--- src/rtl/datapath_pipe_if.sv ---
// Bundle between the instruction decoder (master) and the pipelined datapath (slave):
// op issue, external register loads, architectural reads, result and flags.
interface datapath_pipe_if #(
    parameter int DATA_W    = 8,
    parameter int REG_COUNT = 16
);
    localparam int ADDR_W = $clog2(REG_COUNT);

    logic              op_valid;
    logic [2:0]        alu_opcode;
    logic [ADDR_W-1:0] ra_addr;
    logic [ADDR_W-1:0] rb_addr;
    logic [ADDR_W-1:0] rd_addr;
    logic              ld_en;
    logic [ADDR_W-1:0] ld_addr;
    logic [DATA_W-1:0] ld_data;
    logic [DATA_W-1:0] read_a;
    logic [DATA_W-1:0] read_b;
    logic [DATA_W-1:0] result;
    logic              result_valid;
    logic              alu_carry;
    logic              alu_zero;
    logic              ld_collision;

    modport master (
        output op_valid, alu_opcode, ra_addr, rb_addr, rd_addr,
        output ld_en, ld_addr, ld_data,
        input  read_a, read_b, result, result_valid, alu_carry, alu_zero, ld_collision
    );

    modport slave (
        input  op_valid, alu_opcode, ra_addr, rb_addr, rd_addr,
        input  ld_en, ld_addr, ld_data,
        output read_a, read_b, result, result_valid, alu_carry, alu_zero, ld_collision
    );
endinterface

--- src/rtl/datapath_pipe.sv ---
// Two-stage register-file/ALU datapath: issue (operand capture with forwarding),
// then execute/writeback with registered result and carry/zero flags.
module datapath_pipe #(
    parameter int DATA_W    = 8,
    parameter int REG_COUNT = 16
) (
    input  logic            clk,
    input  logic            rst,
    datapath_pipe_if.slave  bus
);
    localparam int ADDR_W = $clog2(REG_COUNT);

    typedef enum logic [2:0] {
        OP_ADD  = 3'b000,
        OP_SUB  = 3'b001,
        OP_AND  = 3'b010,
        OP_OR   = 3'b011,
        OP_XOR  = 3'b100,
        OP_SHL  = 3'b101,
        OP_SHR  = 3'b110,
        OP_PASS = 3'b111
    } alu_op_e;

    logic [DATA_W-1:0] regs [REG_COUNT];

    logic              s1_valid;
    alu_op_e           s1_op;
    logic [ADDR_W-1:0] s1_rd;
    logic [DATA_W-1:0] s1_a;
    logic [DATA_W-1:0] s1_b;

    logic [DATA_W-1:0] alu_res;
    logic              alu_c;
    logic [DATA_W:0]   wide;

    logic [DATA_W-1:0] op_a;
    logic [DATA_W-1:0] op_b;
    logic              collision;

    logic [DATA_W-1:0] result_q;
    logic              result_valid_q;
    logic              carry_q;
    logic              zero_q;
    logic              collision_q;

    always_comb begin
        alu_res = '0;
        alu_c   = 1'b0;
        wide    = '0;
        case (s1_op)
            OP_ADD: begin
                wide    = {1'b0, s1_a} + {1'b0, s1_b};
                alu_res = wide[DATA_W-1:0];
                alu_c   = wide[DATA_W];
            end
            OP_SUB: begin
                // Top bit of the extended difference is the borrow (A < B).
                wide    = {1'b0, s1_a} - {1'b0, s1_b};
                alu_res = wide[DATA_W-1:0];
                alu_c   = wide[DATA_W];
            end
            OP_AND:  alu_res = s1_a & s1_b;
            OP_OR:   alu_res = s1_a | s1_b;
            OP_XOR:  alu_res = s1_a ^ s1_b;
            OP_SHL: begin
                alu_res = {s1_a[DATA_W-2:0], 1'b0};
                alu_c   = s1_a[DATA_W-1];
            end
            OP_SHR: begin
                alu_res = {1'b0, s1_a[DATA_W-1:1]};
                alu_c   = s1_a[0];
            end
            OP_PASS: alu_res = s1_a;
            default: alu_res = '0;
        endcase
    end

    // Operand forwarding follows write priority: in-flight result, then same-cycle load.
    always_comb begin
        op_a = regs[bus.ra_addr];
        op_b = regs[bus.rb_addr];
        if (s1_valid && s1_rd == bus.ra_addr)
            op_a = alu_res;
        else if (bus.ld_en && bus.ld_addr == bus.ra_addr)
            op_a = bus.ld_data;
        if (s1_valid && s1_rd == bus.rb_addr)
            op_b = alu_res;
        else if (bus.ld_en && bus.ld_addr == bus.rb_addr)
            op_b = bus.ld_data;
    end

    assign collision = s1_valid && bus.ld_en && (bus.ld_addr == s1_rd);

    always_ff @(posedge clk or posedge rst) begin
        if (rst) begin
            for (int unsigned i = 0; i < REG_COUNT; i++)
                regs[i] <= '0;
        end else begin
            if (bus.ld_en && !collision)
                regs[bus.ld_addr] <= bus.ld_data;
            if (s1_valid)
                regs[s1_rd] <= alu_res;
        end
    end

    always_ff @(posedge clk or posedge rst) begin
        if (rst) begin
            s1_valid <= 1'b0;
            s1_op    <= OP_ADD;
            s1_rd    <= '0;
            s1_a     <= '0;
            s1_b     <= '0;
        end else begin
            s1_valid <= bus.op_valid;
            if (bus.op_valid) begin
                s1_op <= alu_op_e'(bus.alu_opcode);
                s1_rd <= bus.rd_addr;
                s1_a  <= op_a;
                s1_b  <= op_b;
            end
        end
    end

    always_ff @(posedge clk or posedge rst) begin
        if (rst) begin
            result_q       <= '0;
            result_valid_q <= 1'b0;
            carry_q        <= 1'b0;
            zero_q         <= 1'b0;
            collision_q    <= 1'b0;
        end else begin
            result_valid_q <= s1_valid;
            collision_q    <= collision;
            if (s1_valid) begin
                result_q <= alu_res;
                carry_q  <= alu_c;
                zero_q   <= (alu_res == '0);
            end
        end
    end

    assign bus.read_a       = regs[bus.ra_addr];
    assign bus.read_b       = regs[bus.rb_addr];
    assign bus.result       = result_q;
    assign bus.result_valid = result_valid_q;
    assign bus.alu_carry    = carry_q;
    assign bus.alu_zero     = zero_q;
    assign bus.ld_collision = collision_q;
endmodule

--- src/flat_wrapper.sv ---
// flat-port wrapper written by rule: the top's interface ports become plain ports
module datapath_pipe_flat 
#(
    parameter int DATA_W    = 8,
    parameter int REG_COUNT = 16
)
  (clk, rst, bus_op_valid, bus_alu_opcode, bus_ra_addr, bus_rb_addr, bus_rd_addr, bus_ld_en, bus_ld_addr, bus_ld_data, bus_read_a, bus_read_b, bus_result, bus_result_valid, bus_alu_carry, bus_alu_zero, bus_ld_collision);
  datapath_pipe_if #(.DATA_W(DATA_W), .REG_COUNT(REG_COUNT)) bus_i ();
  input  logic clk;
  input  logic rst;
  input wire logic [$bits(bus_i.op_valid)-1:0] bus_op_valid;
  input wire logic [$bits(bus_i.alu_opcode)-1:0] bus_alu_opcode;
  input wire logic [$bits(bus_i.ra_addr)-1:0] bus_ra_addr;
  input wire logic [$bits(bus_i.rb_addr)-1:0] bus_rb_addr;
  input wire logic [$bits(bus_i.rd_addr)-1:0] bus_rd_addr;
  input wire logic [$bits(bus_i.ld_en)-1:0] bus_ld_en;
  input wire logic [$bits(bus_i.ld_addr)-1:0] bus_ld_addr;
  input wire logic [$bits(bus_i.ld_data)-1:0] bus_ld_data;
  output wire logic [$bits(bus_i.read_a)-1:0] bus_read_a;
  output wire logic [$bits(bus_i.read_b)-1:0] bus_read_b;
  output wire logic [$bits(bus_i.result)-1:0] bus_result;
  output wire logic [$bits(bus_i.result_valid)-1:0] bus_result_valid;
  output wire logic [$bits(bus_i.alu_carry)-1:0] bus_alu_carry;
  output wire logic [$bits(bus_i.alu_zero)-1:0] bus_alu_zero;
  output wire logic [$bits(bus_i.ld_collision)-1:0] bus_ld_collision;
  assign bus_i.op_valid = bus_op_valid;
  assign bus_i.alu_opcode = bus_alu_opcode;
  assign bus_i.ra_addr = bus_ra_addr;
  assign bus_i.rb_addr = bus_rb_addr;
  assign bus_i.rd_addr = bus_rd_addr;
  assign bus_i.ld_en = bus_ld_en;
  assign bus_i.ld_addr = bus_ld_addr;
  assign bus_i.ld_data = bus_ld_data;
  assign bus_read_a = bus_i.read_a;
  assign bus_read_b = bus_i.read_b;
  assign bus_result = bus_i.result;
  assign bus_result_valid = bus_i.result_valid;
  assign bus_alu_carry = bus_i.alu_carry;
  assign bus_alu_zero = bus_i.alu_zero;
  assign bus_ld_collision = bus_i.ld_collision;
  datapath_pipe #(.DATA_W(DATA_W), .REG_COUNT(REG_COUNT)) u_core (.clk(clk), .rst(rst), .bus(bus_i));
endmodule
--- config.mk ---
export PLATFORM = asap7
export DESIGN_NAME = datapath_pipe_flat
export DESIGN_NICKNAME = d
export VERILOG_FILES = /design/src/rtl/datapath_pipe_if.sv /design/src/rtl/datapath_pipe.sv /design/src/flat_wrapper.sv
export SDC_FILE = /design/constraint.sdc
export NUM_CORES = 1
export LEC_CHECK = 0
export BUFFER_PORTS_ARGS = -buffer_cell BUFx4_ASAP7_75t_R
export CORE_MARGIN = 1
export CORE_UTILIZATION = 55
export CORNER = BC
export DETAILED_ROUTE_END_ITERATION = 8
export PLACE_DENSITY = 0.74
export SETUP_SLACK_MARGIN = 15.0
export SLEW_MARGIN = 20
export SYNTH_ARGS = -nofsm -noshare
export SYNTH_HDL_FRONTEND = slang
export SYNTH_SLANG_ARGS = --single-unit
--- constraint.sdc ---
# times in ps, capacitances in fF
create_clock -name clk -period 440 [get_ports clk]
set_input_delay 66 -clock clk [delete_from_list [all_inputs] [get_ports clk]]
set_output_delay 66 -clock clk [all_outputs]
set_load 5 [all_outputs]
==> flow_metrics.py, run 1 <==
metrics = {
    "worst_setup_path": {
        "cpPeakStageDelay_ps": 77,
        "rr_endpoint": "u_core.s1_a[5]",
        "start_kind": "primary input",
        "r2r_slack_ps": 66,
        "cp.required_ps": 374,
        "cp_num_buf_inv": 3,
        "critPathLaunch": "bus_rb_addr[1]",
        "path_cells": "BUFx4 > INVx1 > OA211x2 > OR3x1 > OA211x2 > AO21x1 > BUFx4",
        "arrival_ps": 367,
        "critPathTopFamily": "buffers and inverters",
        "path_class": "in2out",
        "r2r-start": "u_core.s1_a[0]",
        "endpoint": "bus_read_b[0]",
        "reg2reg_depth": 11,
        "end_kind": "output port",
        "worst-path-stages": 7,
        "slowest_stage": "INVx1",
        "crit_fanout": 47,
    },
    "drt": {
        "drc": 0,
        "vias": 14800,
        "drt.antenna.violating_nets": 0,
        "first_pass_iters": 4,
        "via_per_inst": 9.07,
        "drtIter0Drc": 666,
        "wl_per_cell_um": 3.19,
        "wl_um": 5220,
    },
    "global_routing": {
        "grt_usage_pct": 15.3,
        "grt_max_degree": 54,
        "grt-ovfl-total": 0,
        "grt_pass1_vias": 12600,
        "grt_pass1_wl_um": 7570,
    },
    "yosys": {
        "synth_top_cell_by_area": "DFFASRHQNx1",
        "synth_area_um2": 180,
        "synth_top_area_share_pct": 34.6,
        "synthesis.yosys.warnings": 1,
        "ys_seq_elements": 164,
        "syn_inst": 1353,
        "ys_top_cells_by_area": "DFFASRHQNx1 (35%), AO221x1 (10%), OA211x2 (8.3%)",
        "synth.distinct_cells": 45,
        "syn_area_per_cell_um2": 0.133,
        "dominantRegCellSynth": "DFFASRHQNx1",
        "async_flop_share_pct": 100,
        "ys_seq_area_share_pct": 34.6,
    },
    "floorplanning": {
        "ios": 59,
        "num_rows": 66,
        "core_um2": 321,
        "start_util_pct": 55.9,
        "die_y_um": 20.1,
        "die_area_um2": 403,
        "fp.dieW_um": 20.1,
    },
    "cts": {
        "cts_tree": "built",
        "cts.sinks": 164,
        "worstSkewPairLatency_ps": 69,
        "post-cts-setup-buffer-count": 0,
        "clkSlewWorstSetupHoldPaths_ps": 14,
        "holdBufCountCts": 0,
        "cts-root-buf": "BUFx4",
        "clockBufferDepth": 2,
        "cts_made_buffers": 17,
        "cts-resized-gates": 0,
        "htree_levels": 4,
    },
    "min_path": {
        "hp-class": "in2reg",
        "min_from": "bus_op_valid",
    },
    "power": {
        "p_per_area_nw_per_um2": 13700,
        "combPwrFrac_pct": 43.1,
        "leakagePower_nw": 97.8,
        "internal_power_mw": 1.62,
        "ir_worst_vdd_v": 0.00425,
        "pwr-share-clk_pct": 19.2,
        "p_switching_mw": 1.03,
        "p_seq_share_pct": 37.7,
        "total_power_mw": 2.65,
        "p_sw_share_pct": 38.9,
    },
    "sta": {
        "fin_crit_ps": 433,
        "fin_ws_ps": 6.78,
        "timing.hold.ws_ps": 14.8,
        "relSlewSlack_pct": 47.6,
        "clock_skew_ps": 7.10,
        "worst_pin_slew_ps": 168,
        "tns_ps": 0,
        "rsz0062_at_grt": "no",
        "slew_viol_final": 0,
        "hold_viol": 0,
        "clock.fmax_mhz": 2310,
        "finalSetupViolCount": 0,
        "fin_crit_sh_pct": 98.5,
    },
    "run": {
        "max_cap_viol_count": 0,
    },
    "finish": {
        "layout-drive-gt1-share_pct": 27.8,
        "num-fill-cells": 1747,
        "utilization_pct": 60.4,
        "antenna_cells": 0,
        "nets": 1522,
        "syn_to_final_growth_pct": 8.11,
    },
    "placement": {
        "port_buffers": 58,
        "gp_congestion": 0.645,
        "post-place-ws_ps": 61.7,
        "dp_hpwl_um": 3580,
    },
    "run_status": {
        "outcome": "finished, final reports clean",
    },
}
[power by group through the flow]
stage	clock (mW)	combinational, mW	sequential (mW)
floorplan	0	1.01	0.962
global placement	0	1.11	1.01
detailed placement	0	1.12	1.01
CTS	0.509	1.13	0.997
global route	0.526	1.18	1.01
finish	0.510	1.14	0.999
[worst min-delay path by stage]
| stage | cells after the start | end | slack (ps) |
|---|---|---|---|
| floorplan | 1 | u_core.bus.alu_zero | 36 |
| global placement | 1 | u_core.bus.alu_zero | 38 |
| detailed placement | 1 | u_core.bus.alu_zero | 38 |
| CTS | 1 | u_core.s1_valid | 13 |
| global route | 1 | u_core.s1_valid | 12 |
| finish | 1 | u_core.s1_valid | 15 |
[state kept, by name, summed over array words and instances, names as in the netlist, 3 cells and up]
signal / count
u_core.s1_b: 8
u_core.s1_rd: 4
u_core.bus.result: 8
u_core.s1_a: 8
u_core.regs: 128
u_core.s1_op: 3
[per-stage QoR]
step                      cells  cell area [um^2]
final                      1634               194
after global routing       1634               194
after CTS                  1634               194
after detailed placement   1602               188
after global placement     1602               188
after floorplan            1516               187
[cell usage after synthesis (9+ instances only)]
cell type and n:
AND2x2 27, AND3x1 28, AO21x1 82, AO221x1 125
AO32x1 9, BUFx2 86, BUFx3 24, BUFx6f 11
DFFASRHQNx1 164, INVx1 120, MAJx2 18, NAND2x1 139
NOR2x1 145, OA211x2 127, OA21x2 53, OA22x2 9
OAI21x1 10, OR2x2 22, OR3x1 56, XNOR2x2 21
XOR2x2 9
[cell families after synthesis]
logic type / Yosys count / share of synthesized area [%]
AO/OA/AOI/OAI: 448 / 30.3
XOR/XNOR: 36 / 3.27
adder cells (fa/ha/maj): 20 / 1.54
buffers and inverters: 249 / 8.82
flip-flops: 164 / 34.6
other: 1 / 0.0244
AND/OR/NAND/NOR: 435 / 21.4
[area by class of cell]
class / instances / area [um^2] / area share [%]
tap: 132 / 3.85 / 1.98
tie: 164 / 7.17 / 3.70
clock inverter: 13 / 2.43 / 1.25
timing repair buffer: 77 / 7.70 / 3.97
sequential: 164 / 62.2 / 32.0
multi-input combinational: 939 / 101 / 52.3
inverter: 126 / 5.66 / 2.92
clock buffer: 19 / 3.62 / 1.86
[worst reg2reg max path, delay by kind of cell, from the launching register on]
kind / cells / stage delay (ps)
fa+ha+maj: 4 / 99
simple gates: 2 / 85
compound gates: 3 / 75
flops: 1 / 62
xor+xnor: 1 / 26
buf+inv: 1 / 14
[per-layer routing]
layer	global-route usage (%)	wire (um)
M3	30.9	2540
M6	0.0155	2
M4	4.36	885
M2	35.6	1580
M5	4.04	198
M7	0.388	12
[layout by cell type, fill, tap and decap left out, types with 28 or more instances in the layout]
| cell | Yosys | layout |
|---|---|---|
| NAND2x1 | 139 | 139 |
| TIEHIx1 | 1 | 164 |
| OA21x2 | 53 | 53 |
| AND3x1 | 28 | 28 |
| OA211x2 | 127 | 127 |
| AO21x1 | 82 | 82 |
| AO221x1 | 125 | 125 |
| INVx1 | 120 | 119 |
| BUFx4 | 0 | 59 |
| OR3x1 | 56 | 56 |
| NOR2x1 | 145 | 145 |
| DFFASRHQNx1 | 164 | 164 |
Power figures use the tool's default switching activity.
==> inputs of run 2 (changes only) <==
--- a/config.mk
+++ b/config.mk
@@ -6,7 +6,7 @@
 export NUM_CORES = 1
 export LEC_CHECK = 0
 export BUFFER_PORTS_ARGS = -buffer_cell BUFx4_ASAP7_75t_R
-export CORE_MARGIN = 1
+export CORE_MARGIN = 0.75
 export CORE_UTILIZATION = 55
 export CORNER = BC
 export DETAILED_ROUTE_END_ITERATION = 8
==> run 2 against run 1 <==
  * Maximum frequency is 6.3% higher
  * Utilization is 0.34 points lower
  * Global-route usage is 0.52 points higher
  * Cell count is 0.12% lower
  * Sequential power hardly changed
  * Sequential share of layout area is 0.18 points higher
  * Clock power is 2% lower
  * Highest routed layer is now M6
==> flow_metrics.py, run 2 (same netlist as run 1, synthesis figures left out) <==
metrics = {
    "worst_setup_path": {
        "start_kind": "primary input",
        "end_kind": "output port",
        "arrival_ps": 341,
        "path_class": "in2out",
        "r2r_slack_ps": 69,
        "crit_fanout": 43,
        "critPathLaunch": "bus_ra_addr[0]",
        "r2r-start": "u_core.s1_a[0]",
        "rr_endpoint": "u_core.regs[103]",
        "reg2reg_depth": 12,
        "endpoint": "bus_read_a[2]",
        "cp.required_ps": 374,
    },
    "drt": {
        "drtIter0Drc": 680,
        "wl_m2_um": 1590,
        "route.m3.wl_um": 2540,
        "via_per_inst": 9.09,
        "wl_per_cell_um": 3.13,
        "drc": 0,
        "vias": 14800,
        "first_pass_iters": 6,
        "wl_m4_um": 851,
        "wl_um": 5120,
        "top_layer": "M6",
        "drt.antenna.violating_nets": 0,
    },
    "sta": {
        "tns_ps": 0,
        "clock.fmax_mhz": 2450,
        "clock_skew_ps": 5.27,
        "rsz0062_at_grt": "no",
        "worst_pin_slew_ps": 185,
        "finalSetupViolCount": 0,
        "relSlewSlack_pct": 42.1,
        "fin_crit_ps": 407,
        "fin_crit_sh_pct": 92.6,
        "slew_viol_final": 0,
        "fin_ws_ps": 32.6,
        "hold_viol": 0,
    },
    "cts": {
        "cts-root-buf": "BUFx4",
        "worstSkewPairLatency_ps": 67,
        "clockBufferDepth": 2,
        "cts.sinks": 164,
        "holdBufCountCts": 0,
        "cts_made_buffers": 17,
        "cts_tree": "built",
        "cts-resized-gates": 0,
        "clkSlewWorstSetupHoldPaths_ps": 13,
        "post-cts-setup-buffer-count": 0,
        "htree_levels": 4,
    },
    "power": {
        "leakagePower_nw": 97.8,
        "p_per_area_nw_per_um2": 13700,
        "total_power_mw": 2.64,
        "ir_worst_vdd_v": 0.00435,
    },
    "min_path": {
        "hp-class": "in2reg",
    },
    "floorplanning": {
        "die_area_um2": 383,
        "start_util_pct": 55.9,
        "core_um2": 321,
        "ios": 59,
        "fp.dieW_um": 19.6,
        "num_rows": 66,
        "die_y_um": 19.6,
    },
    "placement": {
        "placed_cell_area_um2": 188,
        "post-place-ws_ps": 58.2,
        "port_buffers": 58,
        "gp_congestion": 0.639,
        "dp_hpwl_um": 3500,
    },
    "run": {
        "max_cap_viol_count": 0,
    },
    "global_routing": {
        "grt_pass1_wl_um": 7460,
        "grt_max_degree": 62,
        "grt-ovfl-total": 0,
        "grt_usage_pct": 15.9,
        "grt_pass1_vias": 12400,
    },
    "run_status": {
        "outcome": "finished, final reports clean",
    },
    "finish": {
        "fin_area_um2": 193,
        "layout-drive-gt1-share_pct": 27.7,
        "num-fill-cells": 1740,
        "syn_to_final_growth_pct": 7.50,
        "antenna_cells": 0,
        "regMostFlops": "u_core.regs",
        "largest_reg_flops": 128,
        "nets": 1520,
        "final_cell_mix": "DFFASRHQNx1 (164), TIEHIx1 (164), NOR2x1 (145)",
    },
}
[run 2: power breakdown]
part | switching [mW] | internal, mW | total, mW
Clock | 0.237 | 0.266 | 0.502
Combinational | 0.547 | 0.592 | 1.14
Sequential | 0.221 | 0.777 | 0.998
[run 2: critical path, cell delays in order]
cell,delay [ps]
BUFx4,31
INVx1,69
OA211x2,58
AO21x1,17
OA211x2,23
AO31x2,18
BUFx4,22
[run 2: through the flow]
step                hold slack [ps]  util, %  cells
finish                         15.0     60.0   1632
detailed placement             40.0     58.5   1600
global placement               39.6     58.5   1600
CTS                            13.8     60.0   1632
floorplan                      36.2        -   1516
global route                   11.7     60.0   1632
[run 2: how the worst min path moves through the flow]
stage | end | from | cells past startpoint | slack, ps
detailed placement | u_core.regs[105] | u_core.regs[105] | 1 | 40
global placement | u_core.regs[105] | u_core.regs[105] | 1 | 40
floorplan | u_core.bus.alu_zero | u_core.bus.alu_zero | 1 | 36
CTS | u_core.s1_valid | bus_op_valid | 1 | 14
global route | u_core.s1_valid | bus_op_valid | 1 | 12
finish | u_core.s1_valid | bus_op_valid | 1 | 15
[run 2: cell type report]
| type | count | area [um^2] | area share [%] |
|---|---|---|---|
| multi-input combinational | 939 | 101 | 52.6 |
| inverter | 126 | 5.66 | 2.93 |
| timing repair buffer | 75 | 7.76 | 4.02 |
| tie | 164 | 7.17 | 3.72 |
| sequential | 164 | 62.2 | 32.2 |
| clock buffer | 23 | 4.07 | 2.11 |
| tap | 132 | 3.85 | 1.99 |
| clock inverter | 9 | 0.846 | 0.438 |
[run 2: layer usage]
metal  global-route usage, %  vias to the layer above
M5                      3.12                        4
M4                      4.11                      140
M3                      32.6                     1596
M1                         -                     4949
M7                         0                        -
M6                         0                        0
M2                      37.6                     8146
==> inputs of run 3 (changes only) <==
--- a/config.mk
+++ b/config.mk
@@ -9,6 +9,7 @@
 export CORE_MARGIN = 0.75
 export CORE_UTILIZATION = 55
 export CORNER = BC
+export CTS_BUF_LIST = BUFx8_ASAP7_75t_R
 export DETAILED_ROUTE_END_ITERATION = 8
 export PLACE_DENSITY = 0.74
 export SETUP_SLACK_MARGIN = 15.0
==> run 3 against run 2 <==
  * Global-route usage barely moved
  * Sequential share of layout area rose by 0.11 points
  * Total power fell by 2.8%
  * Die area did not move
  * Hold slack improved by 14 ps
  * Via count rose by 0.75%
  * Register-to-register slack barely moved
==> flow_metrics.py, run 3 (same netlist as run 1, synthesis figures left out) <==
metrics = {
    "finish": {
        "final_cell_mix": "DFFASRHQNx1 (164), TIEHIx1 (164), NOR2x1 (145)",
        "antenna_cells": 0,
        "largest_reg_flops": 128,
        "num-fill-cells": 1743,
        "fin_area_um2": 192,
        "syn_to_final_growth_pct": 7.12,
        "nets": 1520,
        "instances_no_fill": 1632,
        "layout-drive-gt1-share_pct": 27.5,
        "regMostFlops": "u_core.regs",
    },
    "worst_setup_path": {
        "cp_num_buf_inv": 3,
        "critPathLaunch": "bus_ra_addr[0]",
        "slowest_stage": "INVx1",
        "worst-path-stages": 7,
        "cp.required_ps": 374,
        "arrival_ps": 330,
        "end_kind": "output port",
        "r2r_slack_ps": 67,
        "critPathTopFamily": "buffers and inverters",
        "cpPeakStageDelay_ps": 66,
        "r2r-start": "u_core.s1_a[0]",
        "rr_endpoint": "u_core.regs[127]",
        "path_class": "in2out",
        "reg2reg_depth": 12,
        "crit_fanout": 43,
        "endpoint": "bus_read_a[2]",
        "start_kind": "primary input",
        "path_cells": "BUFx4 > INVx1 > OA211x2 > AO21x1 > OA211x2 > AO31x2 > BUFx4",
    },
    "power": {
        "p_switching_uw": 996,
        "p_per_area_nw_per_um2": 13300,
        "p_seq_share_pct": 38.9,
        "p_sw_share_pct": 38.8,
        "combPwrFrac_pct": 44.4,
        "leakagePower_nw": 96.9,
        "internal_power_mw": 1.57,
        "ir_worst_vdd_v": 0.00392,
        "pwr-share-clk_pct": 16.7,
    },
    "min_path": {
        "hp-class": "in2reg",
    },
    "sta": {
        "clock_skew_ps": 4.32,
        "relSlewSlack_pct": 46.0,
        "hold_viol": 0,
        "clock.fmax_mhz": 2520,
        "finalSetupViolCount": 0,
        "fin_crit_sh_pct": 90.1,
        "fin_crit_ps": 396,
        "worst_pin_slew_ps": 173,
        "rsz0062_at_grt": "no",
        "slew_viol_final": 0,
        "tns_ps": 0,
    },
    "global_routing": {
        "grt-ovfl-total": 0,
        "grt_pass1_vias": 12400,
        "grt_usage_pct": 15.8,
        "grt_max_degree": 62,
        "grt_pass1_wl_um": 7450,
    },
    "placement": {
        "port_buffers": 58,
        "gp_congestion": 0.639,
        "placed_cell_area_um2": 188,
        "place_inst": 1600,
        "dp_hpwl_um": 3500,
    },
    "floorplanning": {
        "num_rows": 66,
        "die_area_um2": 383,
        "fp.dieW_um": 19.6,
        "start_util_pct": 55.9,
        "core_um2": 321,
        "ios": 59,
        "die_y_um": 19.6,
    },
    "drt": {
        "drt.antenna.violating_nets": 0,
        "wl_per_cell_um": 3.13,
        "wl_um": 5120,
        "vias": 14900,
        "via_per_inst": 9.16,
        "drc": 0,
        "first_pass_iters": 5,
        "drtIter0Drc": 669,
    },
    "cts": {
        "htree_levels": 4,
        "cts-resized-gates": 0,
        "post-cts-setup-buffer-count": 0,
        "cts_tree": "built",
        "clockBufferDepth": 2,
        "cts_made_buffers": 17,
        "clkSlewWorstSetupHoldPaths_ps": 14,
        "cts.sinks": 164,
        "holdBufCountCts": 0,
        "worstSkewPairLatency_ps": 51,
        "cts-root-buf": "BUFx8",
    },
    "run": {
        "max_cap_viol_count": 0,
    },
    "run_status": {
        "outcome": "finished, final reports clean",
    },
}
-- run 3: power by group through the flow --
| stage | logic, mW | registers [mW] | clock network, mW |
|---|---|---|---|
| after floorplan | 1.01 | 0.962 | 0 |
| after global placement | 1.11 | 1.00 | 0 |
| after detailed placement | 1.12 | 1.00 | 0 |
| after CTS | 1.12 | 0.994 | 0.427 |
| after global routing | 1.18 | 1.01 | 0.443 |
| final | 1.14 | 0.998 | 0.428 |
-- run 3: area by class of cell --
cell class	count	area [um^2]	share of cell area [%]
well taps	132	3.85	2.00
clock buffers	18	3.15	1.64
inverters	126	5.66	2.94
flip-flops and latches	164	62.2	32.3
multi-input cells	939	101	52.8
tie cells	164	7.17	3.73
repair buffers	75	7.76	4.03
clock inverters	14	1.08	0.561
-- run 3: per-stage QoR --
step | util [%] | hold slack [ps] | total power [mW] | setup slack (ps)
2_1_floorplan | - | 36.2 | 1.97 | 65.8
3_3_place_gp | 58.5 | 39.6 | 2.12 | 60.7
3_5_place_dp | 58.5 | 40.0 | 2.12 | 58.2
4_1_cts | 59.8 | 28.5 | 2.55 | 58.5
5_1_grt | 59.8 | 27.3 | 2.63 | 41.7
6_report | 59.8 | 28.6 | 2.57 | 43.8
-- run 3: worst min path at each step --
stage	start	end	slack [ps]	depth (start not counted)
floorplan	u_core.bus.alu_zero	u_core.bus.alu_zero	36	1
global placement	u_core.regs[105]	u_core.regs[105]	40	1
detailed placement	u_core.regs[105]	u_core.regs[105]	40	1
CTS	bus_op_valid	u_core.s1_valid	28	1
global route	bus_op_valid	u_core.s1_valid	27	1
finish	bus_op_valid	u_core.s1_valid	29	1
-- run 3: layer usage --
metal | GRT usage (%) | vias to the layer above | wire length, um
M7 | 0 | - | 0
M6 | 0 | 0 | 2
M5 | 3.13 | 4 | 134
M4 | 4.15 | 151 | 844
M3 | 32.4 | 1619 | 2530
M2 | 37.7 | 8225 | 1600
M1 | - | 4948 | -
